### config.mk
export PLATFORM = ihp-sg13g2
export DESIGN_NAME = imem_boot_loader
export DESIGN_NICKNAME = d
export VERILOG_FILES = /design/src/rtl/boot_pkg.sv /design/src/rtl/boot_byte_packer.sv /design/src/rtl/imem_boot_loader.sv
export SDC_FILE = /design/constraint.sdc
export NUM_CORES = 1
export LEC_CHECK = 0
export BUFFER_PORTS_ARGS = -buffer_cell sg13g2_buf_2
export CAP_MARGIN = 20
export CORE_AREA = 22 22 158 161
export CTS_CLUSTER_SIZE = 8
export DETAILED_ROUTE_END_ITERATION = 8
export DIE_AREA = 0 0 180 183
export HOLD_SLACK_MARGIN = 0.08
export PLACE_DENSITY_LB_ADDON = 0.2
export SYNTH_ARGS = -nofsm -noshare
export SYNTH_HDL_FRONTEND = slang
export SYNTH_SLANG_ARGS = --single-unit
### constraint.sdc
create_clock -name clk -period 4 [get_ports clk]
set_input_delay 0.8 -clock clk [delete_from_list [all_inputs] [get_ports clk]]
set_output_delay 0.8 -clock clk [all_outputs]
set_load 0.005 [all_outputs]
### src/rtl/boot_pkg.sv
// Shared types and frame constants for the instruction-memory boot loader.
package boot_pkg;

  typedef enum logic [2:0] {
    IDLE,
    LEN0,
    LEN1,
    DATA,
    CSUM,
    DONE,
    ERR
  } boot_state_e;

  localparam logic [7:0] DEF_SYNC_BYTE  = 8'hA5;
  localparam int         BYTE_W         = 8;
  localparam int         WORD_W         = 32;
  localparam int         LEN_W          = 16;  // LEN_LO + LEN_HI
  localparam int         IDX_W          = 11;  // holds 0..1024
  localparam int         BYTES_PER_WORD = 4;

endpackage

### src/rtl/boot_byte_packer.sv
// Packs a little-endian byte stream into 32-bit words; flags each completed word.
module boot_byte_packer
  import boot_pkg::*;
(
  input  logic              clk,
  input  logic              rst_n,
  input  logic              clr_i,        // realign to lane 0
  input  logic              byte_vld_i,
  input  logic [BYTE_W-1:0] byte_i,
  output logic              word_done_o,  // combinational: this byte completes a word
  output logic              word_valid_o, // registered one-cycle pulse after completion
  output logic [WORD_W-1:0] word_o        // holds last completed word
);

  logic [1:0]          lane_q;
  logic [3*BYTE_W-1:0] sreg_q;
  logic [WORD_W-1:0]   word_q;
  logic                vld_q;

  assign word_done_o  = byte_vld_i && (lane_q == 2'd3);
  assign word_valid_o = vld_q;
  assign word_o       = word_q;

  // Lane counter and partial-word shift register; first byte ends up in the low lane.
  always_ff @(posedge clk or negedge rst_n) begin
    if (!rst_n) begin
      lane_q <= '0;
      sreg_q <= '0;
    end else if (clr_i) begin
      lane_q <= '0;
    end else if (byte_vld_i) begin
      lane_q <= lane_q + 2'd1;
      sreg_q <= {byte_i, sreg_q[3*BYTE_W-1:BYTE_W]};
    end
  end

  // Capture the finished word so it stays stable until the next one completes.
  always_ff @(posedge clk or negedge rst_n) begin
    if (!rst_n) begin
      vld_q  <= 1'b0;
      word_q <= '0;
    end else begin
      vld_q <= word_done_o;
      if (word_done_o) word_q <= {byte_i, sreg_q};
    end
  end

endmodule

### src/rtl/imem_boot_loader.sv
// Framed byte-stream boot loader: parses SYNC/LEN/DATA/CSUM, writes words to
// instruction memory and releases the core reset once the checksum matches.
module imem_boot_loader
  import boot_pkg::*;
#(
  parameter logic [31:0] BASE_ADDR = 32'h0000_0000,
  parameter int          MAX_WORDS = 1024,
  parameter logic [7:0]  SYNC_BYTE = DEF_SYNC_BYTE
) (
  input  logic        clk,
  input  logic        rst_n,
  input  logic [7:0]  s_data,
  input  logic        s_valid,
  output logic        s_ready,
  input  logic        restart,
  output logic        imem_we,
  output logic [31:0] imem_addr,
  output logic [31:0] imem_data,
  output logic        cpu_rst_n,
  output logic        boot_done,
  output logic        boot_err
);

  boot_state_e       state_q, state_d;
  logic [LEN_W-1:0]  len_q;
  logic [IDX_W-1:0]  idx_q;
  logic [BYTE_W-1:0] xor_q;
  logic [31:0]       addr_q;
  logic              rdy_q, rdy_d;
  logic              done_q, done_d;
  logic              err_q, err_d;
  logic              cpu_rst_q, cpu_rst_d;

  logic              acc;
  logic [LEN_W-1:0]  len_full;
  logic              last_word;
  logic              word_done;
  logic              word_valid;
  logic [WORD_W-1:0] word;

  assign acc       = s_valid && rdy_q;
  assign len_full  = {s_data, len_q[7:0]};
  assign last_word = (LEN_W'(idx_q) + LEN_W'(1)) == len_q;

  boot_byte_packer u_packer (
    .clk          (clk),
    .rst_n        (rst_n),
    .clr_i        (state_q != DATA),
    .byte_vld_i   (acc && (state_q == DATA)),
    .byte_i       (s_data),
    .word_done_o  (word_done),
    .word_valid_o (word_valid),
    .word_o       (word)
  );

  // State register.
  always_ff @(posedge clk or negedge rst_n) begin
    if (!rst_n) state_q <= IDLE;
    else        state_q <= state_d;
  end

  // Next-state logic; length is range-checked before DATA so idx_q never wraps.
  always_comb begin
    state_d = state_q;
    unique case (state_q)
      IDLE: if (acc && (s_data == SYNC_BYTE)) state_d = LEN0;
      LEN0: if (acc) state_d = LEN1;
      LEN1: if (acc) begin
        if (len_full > LEN_W'(MAX_WORDS)) state_d = ERR;
        else if (len_full == '0)          state_d = CSUM;
        else                              state_d = DATA;
      end
      DATA: if (word_done && last_word) state_d = CSUM;
      CSUM: if (acc) state_d = (s_data == xor_q) ? DONE : ERR;
      DONE, ERR: if (restart) state_d = IDLE;
      default: state_d = IDLE;
    endcase
  end

  // Output next-values, derived from the upcoming state so flags land with it.
  always_comb begin
    rdy_d     = !((state_d == DONE) || (state_d == ERR));
    done_d    = (state_d == DONE);
    err_d     = (state_d == ERR);
    cpu_rst_d = (state_d == DONE);
  end

  // Registered status outputs; s_ready stays low while in reset.
  always_ff @(posedge clk or negedge rst_n) begin
    if (!rst_n) begin
      rdy_q     <= 1'b0;
      done_q    <= 1'b0;
      err_q     <= 1'b0;
      cpu_rst_q <= 1'b0;
    end else begin
      rdy_q     <= rdy_d;
      done_q    <= done_d;
      err_q     <= err_d;
      cpu_rst_q <= cpu_rst_d;
    end
  end

  // Length capture, word index and write address.
  always_ff @(posedge clk or negedge rst_n) begin
    if (!rst_n) begin
      len_q  <= '0;
      idx_q  <= '0;
      addr_q <= BASE_ADDR;
    end else begin
      if (acc && (state_q == LEN0)) len_q[7:0]  <= s_data;
      if (acc && (state_q == LEN1)) begin
        len_q[15:8] <= s_data;
        idx_q       <= '0;
      end
      if (word_done) begin
        idx_q  <= idx_q + IDX_W'(1);
        addr_q <= BASE_ADDR + 32'({idx_q, 2'b00});
      end
    end
  end

  // Running XOR over LEN_LO, LEN_HI and data; cleared at SYNC and on restart.
  always_ff @(posedge clk or negedge rst_n) begin
    if (!rst_n) begin
      xor_q <= '0;
    end else begin
      unique case (state_q)
        IDLE:             if (acc && (s_data == SYNC_BYTE)) xor_q <= '0;
        LEN0, LEN1, DATA: if (acc) xor_q <= xor_q ^ s_data;
        DONE, ERR:        if (restart) xor_q <= '0;
        default:          xor_q <= xor_q;
      endcase
    end
  end

  assign s_ready   = rdy_q;
  assign imem_we   = word_valid;
  assign imem_addr = addr_q;
  assign imem_data = word;
  assign cpu_rst_n = cpu_rst_q;
  assign boot_done = done_q;
  assign boot_err  = err_q;

endmodule

### ihp-sg13g2_excerpts/config.mk
# From ihp-sg13g2/config.mk (excerpt)
# A value set with ?= is a default, which the design's own settings replace.
export DONT_USE_CELLS += \
sg13g2_lgcp_1 \
sg13g2_sighold \
sg13g2_slgcp_1 \
sg13g2_dfrbp_2
export IO_PLACER_V ?= Metal2
export IO_PLACER_H ?= Metal3
export MIN_ROUTING_LAYER    ?= Metal2
export MAX_ROUTING_LAYER    ?= Metal5
### ihp-sg13g2_excerpts/tech.lef
# From ihp-sg13g2/lef/sg13g2_tech.lef (excerpt)
LAYER Metal1
  TYPE ROUTING ;
  DIRECTION HORIZONTAL ;
  PITCH 0.42 ;
  WIDTH 0.16 ;
END Metal1
LAYER Metal2
  TYPE ROUTING ;
  DIRECTION VERTICAL ;
  PITCH 0.48 ;
  WIDTH 0.20 ;
END Metal2
LAYER Metal3
  TYPE ROUTING ;
  DIRECTION HORIZONTAL ;
  PITCH 0.42 ;
  WIDTH 0.20 ;
END Metal3
LAYER Metal4
  TYPE ROUTING ;
  DIRECTION VERTICAL ;
  PITCH 0.48 ;
  WIDTH 0.20 ;
END Metal4
LAYER Metal5
  TYPE ROUTING ;
  DIRECTION HORIZONTAL ;
  PITCH 0.42 ;
  WIDTH 0.20 ;
END Metal5
# From ihp-sg13g2/lef/sg13g2_stdcell.lef (excerpt)
SITE CoreSite
  CLASS CORE ;
  SIZE 0.48 BY 3.78 ;
END CoreSite
### ihp-sg13g2_excerpts/setRC.tcl
# From ihp-sg13g2/setRC.tcl (excerpt)
# kohm/um and pF/um, for estimates until the routed wires are extracted.
set_layer_rc -layer Metal2 -resistance 2.53519E-03 -capacitance 1.69121E-04
set_layer_rc -layer Metal3 -resistance 1.54329E-03 -capacitance 1.82832E-04
set_layer_rc -layer Metal4 -resistance 6.31424E-04 -capacitance 1.66454E-04
set_layer_rc -layer Metal5 -resistance 6.84051E-04 -capacitance 8.57431E-05
set_wire_rc -signal -resistance 2.07259E-03 -capacitance 1.73072E-04
set_wire_rc -clock -resistance 2.48603E-03 -capacitance 1.44812E-04
### ihp-sg13g2_excerpts/cells.lib
/* An excerpt, not the whole library; the values are those that the flow read. Cells: for some kinds
   of gate, the type with the most instances after synthesis of the first run. Some cells of the
   worst setup path after synthesis of the first run are included. Some of that path's arcs have
   their delay table, with only the index points near the path's slews and loads. Other cells,
   attributes and tables are omitted. */
/* ihp-sg13g2/lib/sg13g2_stdcell_typ_1p20V_25C.lib */
library (sg13g2_stdcell_typ_1p20V_25C) {
  delay_model : table_lookup;
  capacitive_load_unit (1,pf);
  leakage_power_unit : "1pW";
  time_unit : "1ns";
  voltage_unit : "1V";
  nom_temperature : 25;
  nom_voltage : 1.2;
  operating_conditions (sg13g2_stdcell_typ_1p20V_25C) {
    process : 1;
    temperature : 25;
    voltage : 1.2;
  }
  lu_table_template (TIMING_DELAY_7x7ds1) {
    variable_1 : input_net_transition;
    variable_2 : total_output_net_capacitance;
  }
  cell (sg13g2_a21oi_1) {
    area : 9.072;
    pin (Y) {
      direction : "output";
      function : "!((A1*A2)+B1)";
      max_capacitance : 0.3;
      timing () {
        related_pin : "A1";
        timing_sense : negative_unate;
        timing_type : combinational;
        cell_fall (TIMING_DELAY_7x7ds1) {
          index_1 ("0.0966, 0.174");
          index_2 ("0.001, 0.0234");
          values ( \
            "0.0686326, 0.176287", \
            "0.0868663, 0.213236" \
          );
        }
      }
    }
    pin (A1) {
      direction : "input";
      capacitance : 0.00301392;
    }
    pin (A2) {
      direction : "input";
      capacitance : 0.00304949;
    }
    pin (B1) {
      direction : "input";
      capacitance : 0.00287829;
    }
  }
  cell (sg13g2_buf_1) {
    area : 7.2576;
    cell_leakage_power : 110.317;
    pin (X) {
      direction : "output";
      function : "A";
      max_capacitance : 0.3;
    }
    pin (A) {
      direction : "input";
      capacitance : 0.00226339;
    }
  }
  cell (sg13g2_buf_4) {
    area : 14.5152;
    pin (X) {
      direction : "output";
      function : "A";
      max_capacitance : 1.2;
      timing () {
        related_pin : "A";
        timing_sense : positive_unate;
        timing_type : combinational;
        cell_fall (TIMING_DELAY_7x7ds1) {
          index_1 ("0.0186, 0.0966");
          index_2 ("0.001, 0.0936");
          values ( \
            "0.0624446, 0.126646", \
            "0.0998451, 0.165055" \
          );
        }
      }
    }
    pin (A) {
      direction : "input";
      capacitance : 0.00370215;
    }
  }
  cell (sg13g2_dfrbpq_1) {
    area : 48.9888;
    cell_leakage_power : 510.516;
    pin (Q) {
      direction : "output";
      function : "IQ";
      max_capacitance : 0.3;
    }
    pin (CLK) {
      direction : "input";
      capacitance : 0.00276968;
    }
    pin (D) {
      direction : "input";
      capacitance : 0.00141962;
    }
    pin (RESET_B) {
      direction : "input";
      capacitance : 0.00508666;
    }
    ff (IQ,IQN) {
      clear : "RESET_B'";
      clocked_on : "CLK";
      next_state : "D";
    }
  }
  cell (sg13g2_mux2_1) {
    area : 18.144;
    cell_leakage_power : 246.339;
    pin (X) {
      direction : "output";
      function : "(!S*A0)+(S*A1)";
      max_capacitance : 0.3;
    }
    pin (A0) {
      direction : "input";
      capacitance : 0.00278055;
    }
    pin (A1) {
      direction : "input";
      capacitance : 0.00288461;
    }
    pin (S) {
      direction : "input";
      capacitance : 0.00505031;
    }
  }
  cell (sg13g2_nand2_1) {
    area : 7.2576;
    cell_leakage_power : 81.2456;
    pin (Y) {
      direction : "output";
      function : "!(A*B)";
      max_capacitance : 0.3;
    }
    pin (A) {
      direction : "input";
      capacitance : 0.00288593;
    }
    pin (B) {
      direction : "input";
      capacitance : 0.00297812;
    }
  }
  cell (sg13g2_nand4_1) {
    area : 10.8864;
    pin (Y) {
      direction : "output";
      function : "!(A*B*C*D)";
      max_capacitance : 0.3;
      timing () {
        related_pin : "A";
        timing_sense : negative_unate;
        timing_type : combinational;
        cell_fall (TIMING_DELAY_7x7ds1) {
          index_1 ("0.0186, 0.0966, 0.174");
          index_2 ("0.001, 0.0234, 0.039");
          values ( \
            "0.0571422, 0.23621, 0.358715", \
            "0.0832838, 0.269501, 0.392465", \
            "0.101703, 0.302745, 0.426483" \
          );
        }
      }
    }
    pin (A) {
      direction : "input";
      capacitance : 0.00287103;
    }
    pin (B) {
      direction : "input";
      capacitance : 0.00301034;
    }
    pin (C) {
      direction : "input";
      capacitance : 0.00302907;
    }
    pin (D) {
      direction : "input";
      capacitance : 0.00299934;
    }
  }
  cell (sg13g2_nor2_2) {
    area : 10.8864;
    pin (Y) {
      direction : "output";
      function : "!(A+B)";
      max_capacitance : 0.3;
      timing () {
        related_pin : "B";
        timing_sense : negative_unate;
        timing_type : combinational;
        cell_rise (TIMING_DELAY_7x7ds1) {
          index_1 ("0.0966, 0.174, 0.3294, 0.6408");
          index_2 ("0.001, 0.0234, 0.039");
          values ( \
            "0.0515849, 0.133242, 0.179925", \
            "0.062146, 0.161613, 0.212425", \
            "0.0767924, 0.204997, 0.266687", \
            "0.0960221, 0.26652, 0.346924" \
          );
        }
      }
    }
    pin (A) {
      direction : "input";
      capacitance : 0.00580332;
    }
    pin (B) {
      direction : "input";
      capacitance : 0.00560432;
    }
  }
  cell (sg13g2_o21ai_1) {
    area : 9.072;
    cell_leakage_power : 126.64;
    pin (Y) {
      direction : "output";
      function : "!((A1+A2)*B1)";
      max_capacitance : 0.3;
    }
    pin (A1) {
      direction : "input";
      capacitance : 0.00337155;
    }
    pin (A2) {
      direction : "input";
      capacitance : 0.0033406;
    }
    pin (B1) {
      direction : "input";
      capacitance : 0.00320963;
    }
  }
  cell (sg13g2_or3_1) {
    area : 12.7008;
    pin (X) {
      direction : "output";
      function : "(A+B+C)";
      max_capacitance : 0.3;
      timing () {
        related_pin : "A";
        timing_sense : positive_unate;
        timing_type : combinational;
        cell_fall (TIMING_DELAY_7x7ds1) {
          index_1 ("0.0186, 0.0966, 0.174");
          index_2 ("0.001, 0.0234, 0.039");
          values ( \
            "0.132965, 0.207909, 0.245782", \
            "0.159973, 0.235072, 0.273302", \
            "0.178827, 0.255109, 0.293378" \
          );
        }
      }
    }
    pin (A) {
      direction : "input";
      capacitance : 0.00259423;
    }
    pin (B) {
      direction : "input";
      capacitance : 0.00252763;
    }
    pin (C) {
      direction : "input";
      capacitance : 0.00240308;
    }
  }
}
---- Word level (Yosys, flattened, before mapping) ----
Index checks and enable logic that the tools add are counted.
Widths: inputs -> output; s select.
word-level totals
  memories ................................ 0
  input port bits ......................... 12
  register bits ........................... 111
  bits in read-only memories .............. 0
  bits in writable memories ............... 0
  latch bits .............................. 0
operators by class
  equal/unequal tests ..................... 16
  reductions and logical operators ........ 18
  mux-type cells .......................... 18
  bitwise gates (word level) .............. 2
  $add $sub $neg .......................... 3
  magnitude comparators ................... 1
  $mul .................................... 0
  shift operators ......................... 0
  div/mod/pow operators ................... 0
operators with widths
  operator               count
  $mux 3                 8
  $mux 8                 3
  $pmux 8 s3             1
  $mux 11                2
  $pmux 3 s6             1
  $eq 12x16->1           1
  $gt 16x11->1 const B   1
  $logic_not 16->1       1
  $eq 3x3->1 const B     5
  $add 11x1->12 const B  1
  $add 11x1->11 const B  1
  $eq 8x8->1             1
  $eq 8x8->1 const B     1
  $xor 8x8->8            1
  $logic_and 1x1->1      7
  $eq 3x2->1 const B     2
  $mux 2                 3
  $ne 2x2->1 const B     3
  $reduce_and 4->1       1
  $reduce_bool 2->1      2
  $eq 3x1->1 const B     1
  $logic_not 3->1        1
  $ne 3x2->1 const B     1
  $reduce_bool 3->1      1
  8 further kinds        8

---- Longest topological paths before layout ----
Gate-level depths: netlist of the first run.
  depth after elaboration ................. 9
  depth in mapped cells ................... 11
  gate-level depth less buffers ........... 8

---- Hierarchy ----
Synthesis of the first run repeated with hierarchy kept, for this count alone.
second synthesis, totals
  cells, all modules ...................... 444
  area total of the unflattened synthesis .. 9478.3 sq um
by module, submodules not included
  module            instances  area each (sq um)  sequential area each (sq um)  cells an instance
  imem_boot_loader  1          5350.5             2547.4                        314
  boot_byte_packer  1          4127.8             2890.3                        130

---- Least setup slack after synthesis of the first run ----
OpenSTA, ideal clock, no wires.
  path kind ............................... input -> register
  from .................................... input port s_valid
  to ...................................... register state_q[0]
  slack ................................... 2.078 ns
  data arrival time ....................... 1.801 ns
  data required time ...................... 3.879 ns
  stages on the path ...................... 10
  path through ............................ nand2_1 nor2_2 buf_8 nand3_1 buf_4 inv_8 nand4_1 nor4_2 a21oi_1 or3_1
between the ends
  cells in the longest elaborated chain, start to end .. 6
  elaborated cells between the ends (all ways) .. 11
ends and longest elaborated chain
  element                RTL line                RTL
  from (decl)            imem_boot_loader.sv:13  input logic s_valid,
  $logic_and 1x1->1 (*)  imem_boot_loader.sv:41  assign acc = s_valid && rdy_q;
  $logic_and 1x1->1      imem_boot_loader.sv:49  .byte_vld_i (acc && (state_q == DATA)),
  $logic_and 1x1->1      boot_byte_packer.sv:20  assign word_done_o = byte_vld_i && (lane_q == 2'd3);
  $logic_and 1x1->1      imem_boot_loader.sv:73  DATA: if (word_done && last_word) state_d = CSUM;
  $mux 3                 imem_boot_loader.sv:73
  $pmux 3 s6 (*)         imem_boot_loader.sv:65  unique case (state_q)
  named net state_d[0]   imem_boot_loader.sv:24  boot_state_e state_q, state_d;
  to (signal assigned)   imem_boot_loader.sv:59  else state_q <= state_d;
  to (decl)              imem_boot_loader.sv:24
The timed path passes the listed nets; every way through them passes the cells marked *.
A chain may end at the register's enable or synchronous reset.

---- Final worst setup path of the first run ----
  from .................................... input port s_valid
  to ...................................... register u_packer.word_q[17], in the netlist u_packer.word_o[17]
between the ends
  cells in the longest elaborated chain, start to end .. 3
ends and longest elaborated chain
  element               RTL line                RTL
  $logic_and 1x1->1     imem_boot_loader.sv:41
  $logic_and 1x1->1     imem_boot_loader.sv:49
  $logic_and 1x1->1     boot_byte_packer.sv:20
  to (signal assigned)  boot_byte_packer.sv:44  if (word_done_o) word_q <= {byte_i, sreg_q};
  to (decl)             boot_byte_packer.sv:17  logic [WORD_W-1:0] word_q;
No other way between the ends.

---- Use of the excerpt's cells after synthesis of the first run ----
cells by type
  cell type         count  area (sq um)
  dfrbpq_1          111    5437.8
  mux2_1            66     1197.5
  o21ai_1           51     462.7
  buf_1             47     341.1
  nand2_1           31     225.0
  a21oi_1           9      81.6
  nand4_1           5      54.4
  buf_4             4      58.1
  or3_1             2      25.4
  nor2_2            1      10.9
  other types (23)  145    1476.8
  all cells         472    9371.3

---- Worst setup path after synthesis of the first run, arc by arc ----
OpenSTA, ideal clock, no wires.
start of the path
  path kind ............................... input -> register
  arrival at the input port ............... 0.8000 ns
arc by arc
  cell type  arc      edges         input transition (ns)  output load (pF)  cell delay (ns)
  nand2_1    A -> Y   rise -> fall  0.0000                 0.0301            0.1417
  nor2_2     B -> Y   fall -> rise  0.1780                 0.0087            0.0970
  buf_8      A -> X   rise -> rise  0.0802                 0.0281            0.0965
  nand3_1    C -> Y   rise -> fall  0.0302                 0.0036            0.0764
  buf_4      A -> X   fall -> fall  0.0584                 0.0322            0.1033
  inv_8      A -> Y   fall -> rise  0.0401                 0.0277            0.0311
  nand4_1    A -> Y   rise -> fall  0.0255                 0.0054            0.0943
  nor4_2     D -> Y   fall -> rise  0.1054                 0.0057            0.1173
  a21oi_1    A1 -> Y  rise -> fall  0.1183                 0.0048            0.0930
  or3_1      A -> X   fall -> fall  0.0649                 0.0014            0.1504
end of the path
  data arrival time ....................... 1.8010 ns
  data required time ...................... 3.8788 ns
  slack ................................... 2.0778 ns

==> results of run 1 <==
==> logic make-up (layout without fill, tap and decap cells) <==
kind of cell	after synthesis	in the layout	synth area share, %
flops	111	111	58.0
compound gates	79	79	8.36
xor+xnor	18	18	2.79
buf+inv	77	141	6.29
mux	66	66	12.8
other cells	1	21	0.0774
simple gates	120	120	11.7
==> cells in the mapped netlist (all sizes together) <==
master,n
nor4,8
inv,20
or4,3
nand2b,5
and2,5
or2,3
nand3b,4
mux2,66
xnor2,11
a21o,14
tielo,1
buf,57
and3,2
a21oi,9
a221oi,2
nand4,5
or3,2
dfrbpq,111
and4,1
nor2b,5
nor2,15
xor2,7
o21ai,51
nand2,31
a22oi,3
nand3,14
nor3,17
==> report_power, final <==
| group | switching [uW] | internal (uW) |
|---|---|---|
| combinational | 205 | 270 |
| sequential | 99.5 | 1830 |
| clock | 250 | 303 |
| total | 554 | 2400 |
==> area by class of cell <==
cell class | count | area, um^2
Fill cell | 949 | 8180
Inverter | 20 | 122
Clock inverter | 1 | 5.44
Tie cell | 21 | 152
Clock buffer | 17 | 392
Timing Repair Buffer | 103 | 855
Sequential cell | 111 | 5440
Multi-Input combinational cell | 283 | 3340
==> sequential cells by signal, summed over array words and instances (netlist names) <==
register,flops
boot_err,1
cpu_rst_n,1
idx_q,11
imem_addr,11
len_q,16
s_ready,1
state_q,3
u_packer.lane_q,2
u_packer.sreg_q,24
u_packer.word_o,32
u_packer.word_valid_o,1
xor_q,8
==> through the flow <==
stage          instances  area, um^2  util (%)
2_1_floorplan        492        9520         -
3_3_place_gp         538        9900      53.6
3_5_place_dp         538        9900      53.6
4_1_cts              556       10300      55.7
5_1_grt              556       10300      55.7
6_report             556       10300      55.7
==> worst max-delay path, delay by kind of cell <==
kind / cells / cell delay (ns)
buffers and inverters: 6 / 0.87
muxes: 1 / 0.19
and+or+nand+nor: 3 / 0.54
==> worst paths after layout <==
| check | start | endpoint | slack [ns] | depth (start not counted) |
|---|---|---|---|---|
| max | s_valid | u_packer.word_o[17] | 1.80 | 10 |
| min | u_packer.word_o[28] | u_packer.word_o[28] | 0.28 | 2 |
| max reg2reg | state_q[1] | u_packer.word_o[17] | 1.90 | 9 |
| min reg2reg | u_packer.word_o[28] | u_packer.word_o[28] | 0.28 | 2 |
| max in group asynchronous | rst_n | u_packer.sreg_q[23] | 2.30 | 5 |
| min in group asynchronous | rst_n | u_packer.lane_q[1] | 0.75 | 1 |
==> layer usage <==
layer	part of all wire [%]	up-vias	routed length [um]
Metal1	-	1837	-
Metal2	53	1620	8460
Metal4	0.78	0	125
Metal3	46	38	7450
Metal5	0	-	0
==> qor.yml, run 1 <==
yosys-top-cells-area: "dfrbpq_1 (58%), mux2_1 (13%), o21ai_1 (4.9%)"
grt_pass1_wl_um: 25000
end_kind: "flop"
holdWs_ns: 0.285
finalHoldViolCount: 0
via_count: 3495
cts_resized: 0
tns_ns: 0
die_x_um: 180
startpoint_type: "input port"
slew_violations: 0
ys_ff_latch: 111
gr-usage-metal4_pct: 0
tightestPinTransition_ns: 0.484
dieHeight_um: 183
cp_cell_sequence: "buf_2, nand2_1, nor2_2, nand3_1, inv_8, buf_1, buf_1, buf_1, buf_1, mux2_1"
viasPerCell: 6.29
clockBufferDepth: 2
synth_top_area_cell: "dfrbpq_1"
criticalPathCategory: "input port to flop"
rsz0062_at_grt: "false"
p_leak_uw: 0.577
nets: 569
synth-seq-area-share_pct: 58.0
violations: "fanout limit"
synth_cells: 472
hp-class: "flop to flop"
clk_pin_slew_ns: 0.04
rows: 36
io_pins: 81
cts_setup_buffers: 0
initial_core_util_pct: 50.7
skew_ns: 0.00399
peakVddDrop_uv: 3200
use_metal3_pct: 10.9
synth_top_area_share_pct: 58.0
outcome: "complete, but fails checks"
powerDensity_mw_per_mm2: 287
final_layout_size_suffix_gt1_share_pct: 14.2
cp_slowest_cell: "nand3_1"
grt_antenna_before_repair: 0
cts_sinks: 111
cp_max_fo: 8
yosysWarnings: 1
final_cell_mix: "dfrbpq_1 (111), mux2_1 (66), buf_2 (59)"
pre_cts_slack_ns: 1.42
totalWireLength_um: 16000
drt_iter0_markers: 180
worstPathArrival_ns: 2.42
drv_cap: 0
final_common_cell: "dfrbpq_1"
dieArea_mm2: 0.0329
portBuffers: 59
first_pass_iters: 4
drv_fanout: 1
fin_crit_ns: 2.20
drc: 0
synth_area_per_cell_um2: 19.9
cpMostUsedCell: "buf_1"
area_growth_pct: 9.91
setup_viol: 0
grt_usage_pct: 6.68
cts_max_level: 4
power_uw: 2960
wl_per_cell_um: 28.8
required_ns: 4.22
cts_root_buf: "buf_4"
final_antenna_net_count: 0
well_tap_count: 0
grt_max_degree: 17
coreArea_mm2: 0.0185
diodes: 0
top_usage_layer: "Metal2"
ys_types: 33
clkLatencyLatePin_ns: 0.34
numCtsBuffers: 17
layout_setup_ws_ns: 1.80
ctsHoldBuffers: 0
overflow: 0
fmax_ghz: 0.454
use_metal2_pct: 16.5
grt_pass1_vias: 3712
period_share_pct: 55.0
slowest_delay_ns: 0.41
synth_area_mm2: 0.00937
gp_congestion: 0.538
dp_hpwl_um: 12600
max_slew_margin_pct: 80.7
cts_tree: "done"
No activity file was read; power rests on OpenSTA's default activity.
==> run 2, diff against run 1 <==
--- a/config.mk
+++ b/config.mk
@@ -5,12 +5,13 @@
 export SDC_FILE = /design/constraint.sdc
 export NUM_CORES = 1
 export LEC_CHECK = 0
+export ABC_AREA = 1
 export BUFFER_PORTS_ARGS = -buffer_cell sg13g2_buf_2
 export CAP_MARGIN = 20
-export CORE_AREA = 22 22 158 161
+export CORE_AREA = 22 22 156 159
 export CTS_CLUSTER_SIZE = 8
 export DETAILED_ROUTE_END_ITERATION = 8
-export DIE_AREA = 0 0 180 183
+export DIE_AREA = 0 0 178 181
 export HOLD_SLACK_MARGIN = 0.08
 export PLACE_DENSITY_LB_ADDON = 0.2
 export SYNTH_ARGS = -nofsm -noshare
==> constraint.sdc (replaced) <==
create_clock -name clk -period 2.1 [get_ports clk]
set_input_delay 0.42 -clock clk [delete_from_list [all_inputs] [get_ports clk]]
set_output_delay 0.42 -clock clk [all_outputs]
set_load 0.005 [all_outputs]
==> qor.yml, run 2 <==
final_cell_mix: "dfrbpq_1 (111), nand2_1 (85), buf_2 (64)"
cts_max_level: 4  # unchanged
final_antenna_net_count: 0  # unchanged
outcome: "complete, but fails checks"
slew_violations: 0  # unchanged
numCtsBuffers: 17  # unchanged
final_common_cell: "dfrbpq_1"
cts_setup_buffers: 0  # unchanged
post-synth-top-count-cell: "dfrbpq_1"
fin_crit_ns: 1.62
ctsHoldBuffers: 0  # unchanged
ys_types: 30  # -9.1%
die_x_um: 178  # -1.1%
yosys-top-cells-area: "dfrbpq_1 (60%), nand2_1 (6.8%), o21ai_1 (6.3%)"
grt_max_degree: 17  # unchanged
gp_congestion: 0.538  # about the same
synth_cells: 538  # +14%
cts_tree: "done"
area_growth_pct: 12.1
grt_usage_pct: 6.87  # +0.19 points
synth_area_per_cell_um2: 17.0  # -15%
largest_register_ffs: 32  # unchanged
ys.flop_type: "dfrbpq_1"
tightestPinTransition_ns: 0.489  # +0.00410 ns
portBuffers: 59  # unchanged
setup_viol: 0  # unchanged
synth_top_area_share_pct: 59.6  # +1.6 points
hp-class: "flop to flop"
synth_top_area_cell: "dfrbpq_1"
ys_ff_latch: 111  # unchanged
synth-seq-area-share_pct: 59.6  # +1.6 points
yosysWarnings: 1  # unchanged
cts_root_buf: "buf_4"
power_uw: 5190  # +75%
drt_iter0_markers: 134  # -26%
rows: 36  # unchanged
worstPathArrival_ns: 1.83  # -0.59 ns
utilization_pct: 56.1  # +0.39 points
fillerInstances: 1003  # +5.7%
criticalPathCategory: "flop to flop"
violations: "fanout limit"
synth_area_mm2: 0.00912  # -2.7%
grt_antenna_before_repair: 0  # unchanged
peakVddDrop_uv: 7860  # +150%
required_ns: 2.32  # -1.90 ns
cts_sinks: 111  # unchanged
startpoint_type: "flop"
finalHoldViolCount: 0  # unchanged
viasPerCell: 5.81  # -7.6%
drv_cap: 0  # unchanged
io_pins: 81  # unchanged
clkLatencyLatePin_ns: 0.34  # about the same
cp_max_fo: 6  # -2
nets: 653  # +15%
tns_ns: 0  # unchanged
p_leak_uw: 0.548  # -5.0%
final_layout_size_suffix_gt1_share_pct: 15.2  # +0.95 points
grt_pass1_wl_um: 25300  # +1.0%
end_kind: "flop"
drv_fanout: 1  # unchanged
max_slew_margin_pct: 80.5  # -0.16 points
grt_pass1_vias: 3953  # +6.5%
overflow: 0  # unchanged
clk_pin_slew_ns: 0.04  # about the same
first_pass_iters: 4  # unchanged
via_count: 3716  # +6.3%
diodes: 0  # unchanged
synthTopCellsByCount: "dfrbpq_1 (111), nand2_1 (85), o21ai_1 (63)"
wl_per_cell_um: 25.0  # -13%
well_tap_count: 0  # unchanged
coreArea_mm2: 0.0182  # -1.4%
dieHeight_um: 181  # -1.1%
holdWs_ns: 0.291  # +0.00601 ns
totalWireLength_um: 16000  # -0.26%
clockBufferDepth: 2  # unchanged
powerDensity_mw_per_mm2: 507  # +77%
dp_hpwl_um: 12500  # -0.72%
fmax_ghz: 0.618
initial_core_util_pct: 50.1  # -0.64 points
period_share_pct: 77.0
rsz0062_at_grt: "false"
dieArea_mm2: 0.0322  # -2.2%
drc: 0  # unchanged
cts_resized: 0  # unchanged
skew_ns: 0.00328  # -0.000710 ns
-- run 2: changes by cell type in the layout (fill, tap and decap cells not counted), moves of 4 or more --
cell | before | now
mux2_1 | 66 | 10
nand2_1 | 31 | 85
inv_1 | 20 | 55
nor2_1 | 14 | 48
a21oi_1 | 9 | 34
a21o_1 | 14 | 2
o21ai_1 | 51 | 63
nor3_1 | 17 | 6
nand2_2 | 0 | 9
and2_1 | 5 | 0
buf_2 | 59 | 64
nor2b_1 | 5 | 1
nor4_1 | 7 | 3
-- run 2: routing by layer --
metal / up-vias / routed length [um] / track usage [%]
Metal2: 1689 / 8540 / 17.1
Metal1: 1992 / - / -
Metal3: 35 / 7310 / 11.0
Metal5: - / 0 / 0
Metal4: 0 / 149 / 0
-- run 2: power by group --
part / internal, uW / total [uW] / switching, uW
registers: 3300 / 3440 / 142
logic: 277 / 684 / 407
clock network: 577 / 1060 / 482
total: 4160 / 5190 / 1030
-- run 2: kinds of logic (layout without fill, tap and decap cells) --
logic type | count (synthesis) | in the layout | synth area share [%]
buf+inv | 101 | 183 | 7.18
other cells | 1 | 21 | 0.0796
mux | 10 | 10 | 1.99
compound gates | 103 | 103 | 10.5
xor+xnor | 20 | 20 | 3.18
simple gates | 192 | 192 | 17.4
flops | 111 | 111 | 59.6
-- run 2: worst paths after layout --
| check | startpoint | slack (ns) | depth (start not counted) | endpoint |
|---|---|---|---|---|
| max in group asynchronous | rst_n | 1.19 | 3 | u_packer.word_o[4] |
| min reg2reg | u_packer.sreg_q[14] | 0.29 | 2 | u_packer.sreg_q[14] |
| max | idx_q[0] | 0.48 | 12 | s_ready |
| max reg2reg | idx_q[0] | 0.48 | 12 | s_ready |
| min | u_packer.sreg_q[14] | 0.29 | 2 | u_packer.sreg_q[14] |
| min in group asynchronous | rst_n | 0.36 | 1 | u_packer.word_o[25] |
-- run 2: per-stage QoR --
step                worst slack [ns]  instance area (um^2)  std cells
floorplan                      0.613                  9270        558
detailed placement             0.202                  9830        622
CTS                            0.473                 10200        640
finish                         0.482                 10200        640
global route                   0.259                 10200        640
global placement               0.274                  9830        622
-- run 2: worst max-delay path, stage by stage, from the launching register on --
cell	delay, ns
dfrbpq_1	0.27
nand2_2	0.09
nor3_2	0.14
nand3_1	0.22
nor3_2	0.15
xnor2_1	0.19
nor2_1	0.07
nor2_1	0.07
nand2_1	0.07
nor2_2	0.06
nand2_2	0.08
nand2_2	0.05
a21oi_2	0.05
-- run 2: area by class of cell --
class                   count  area [um^2]  share of cell area [%]
clock inverters             1         5.44                  0.0532
inverters                  54          294                    2.87
flip-flops and latches    111         5440                    53.2
clock buffers              17          392                    3.83
multi-input cells         325         3020                    29.6
tie cells                  21          152                    1.49
repair buffers            111          922                    9.01
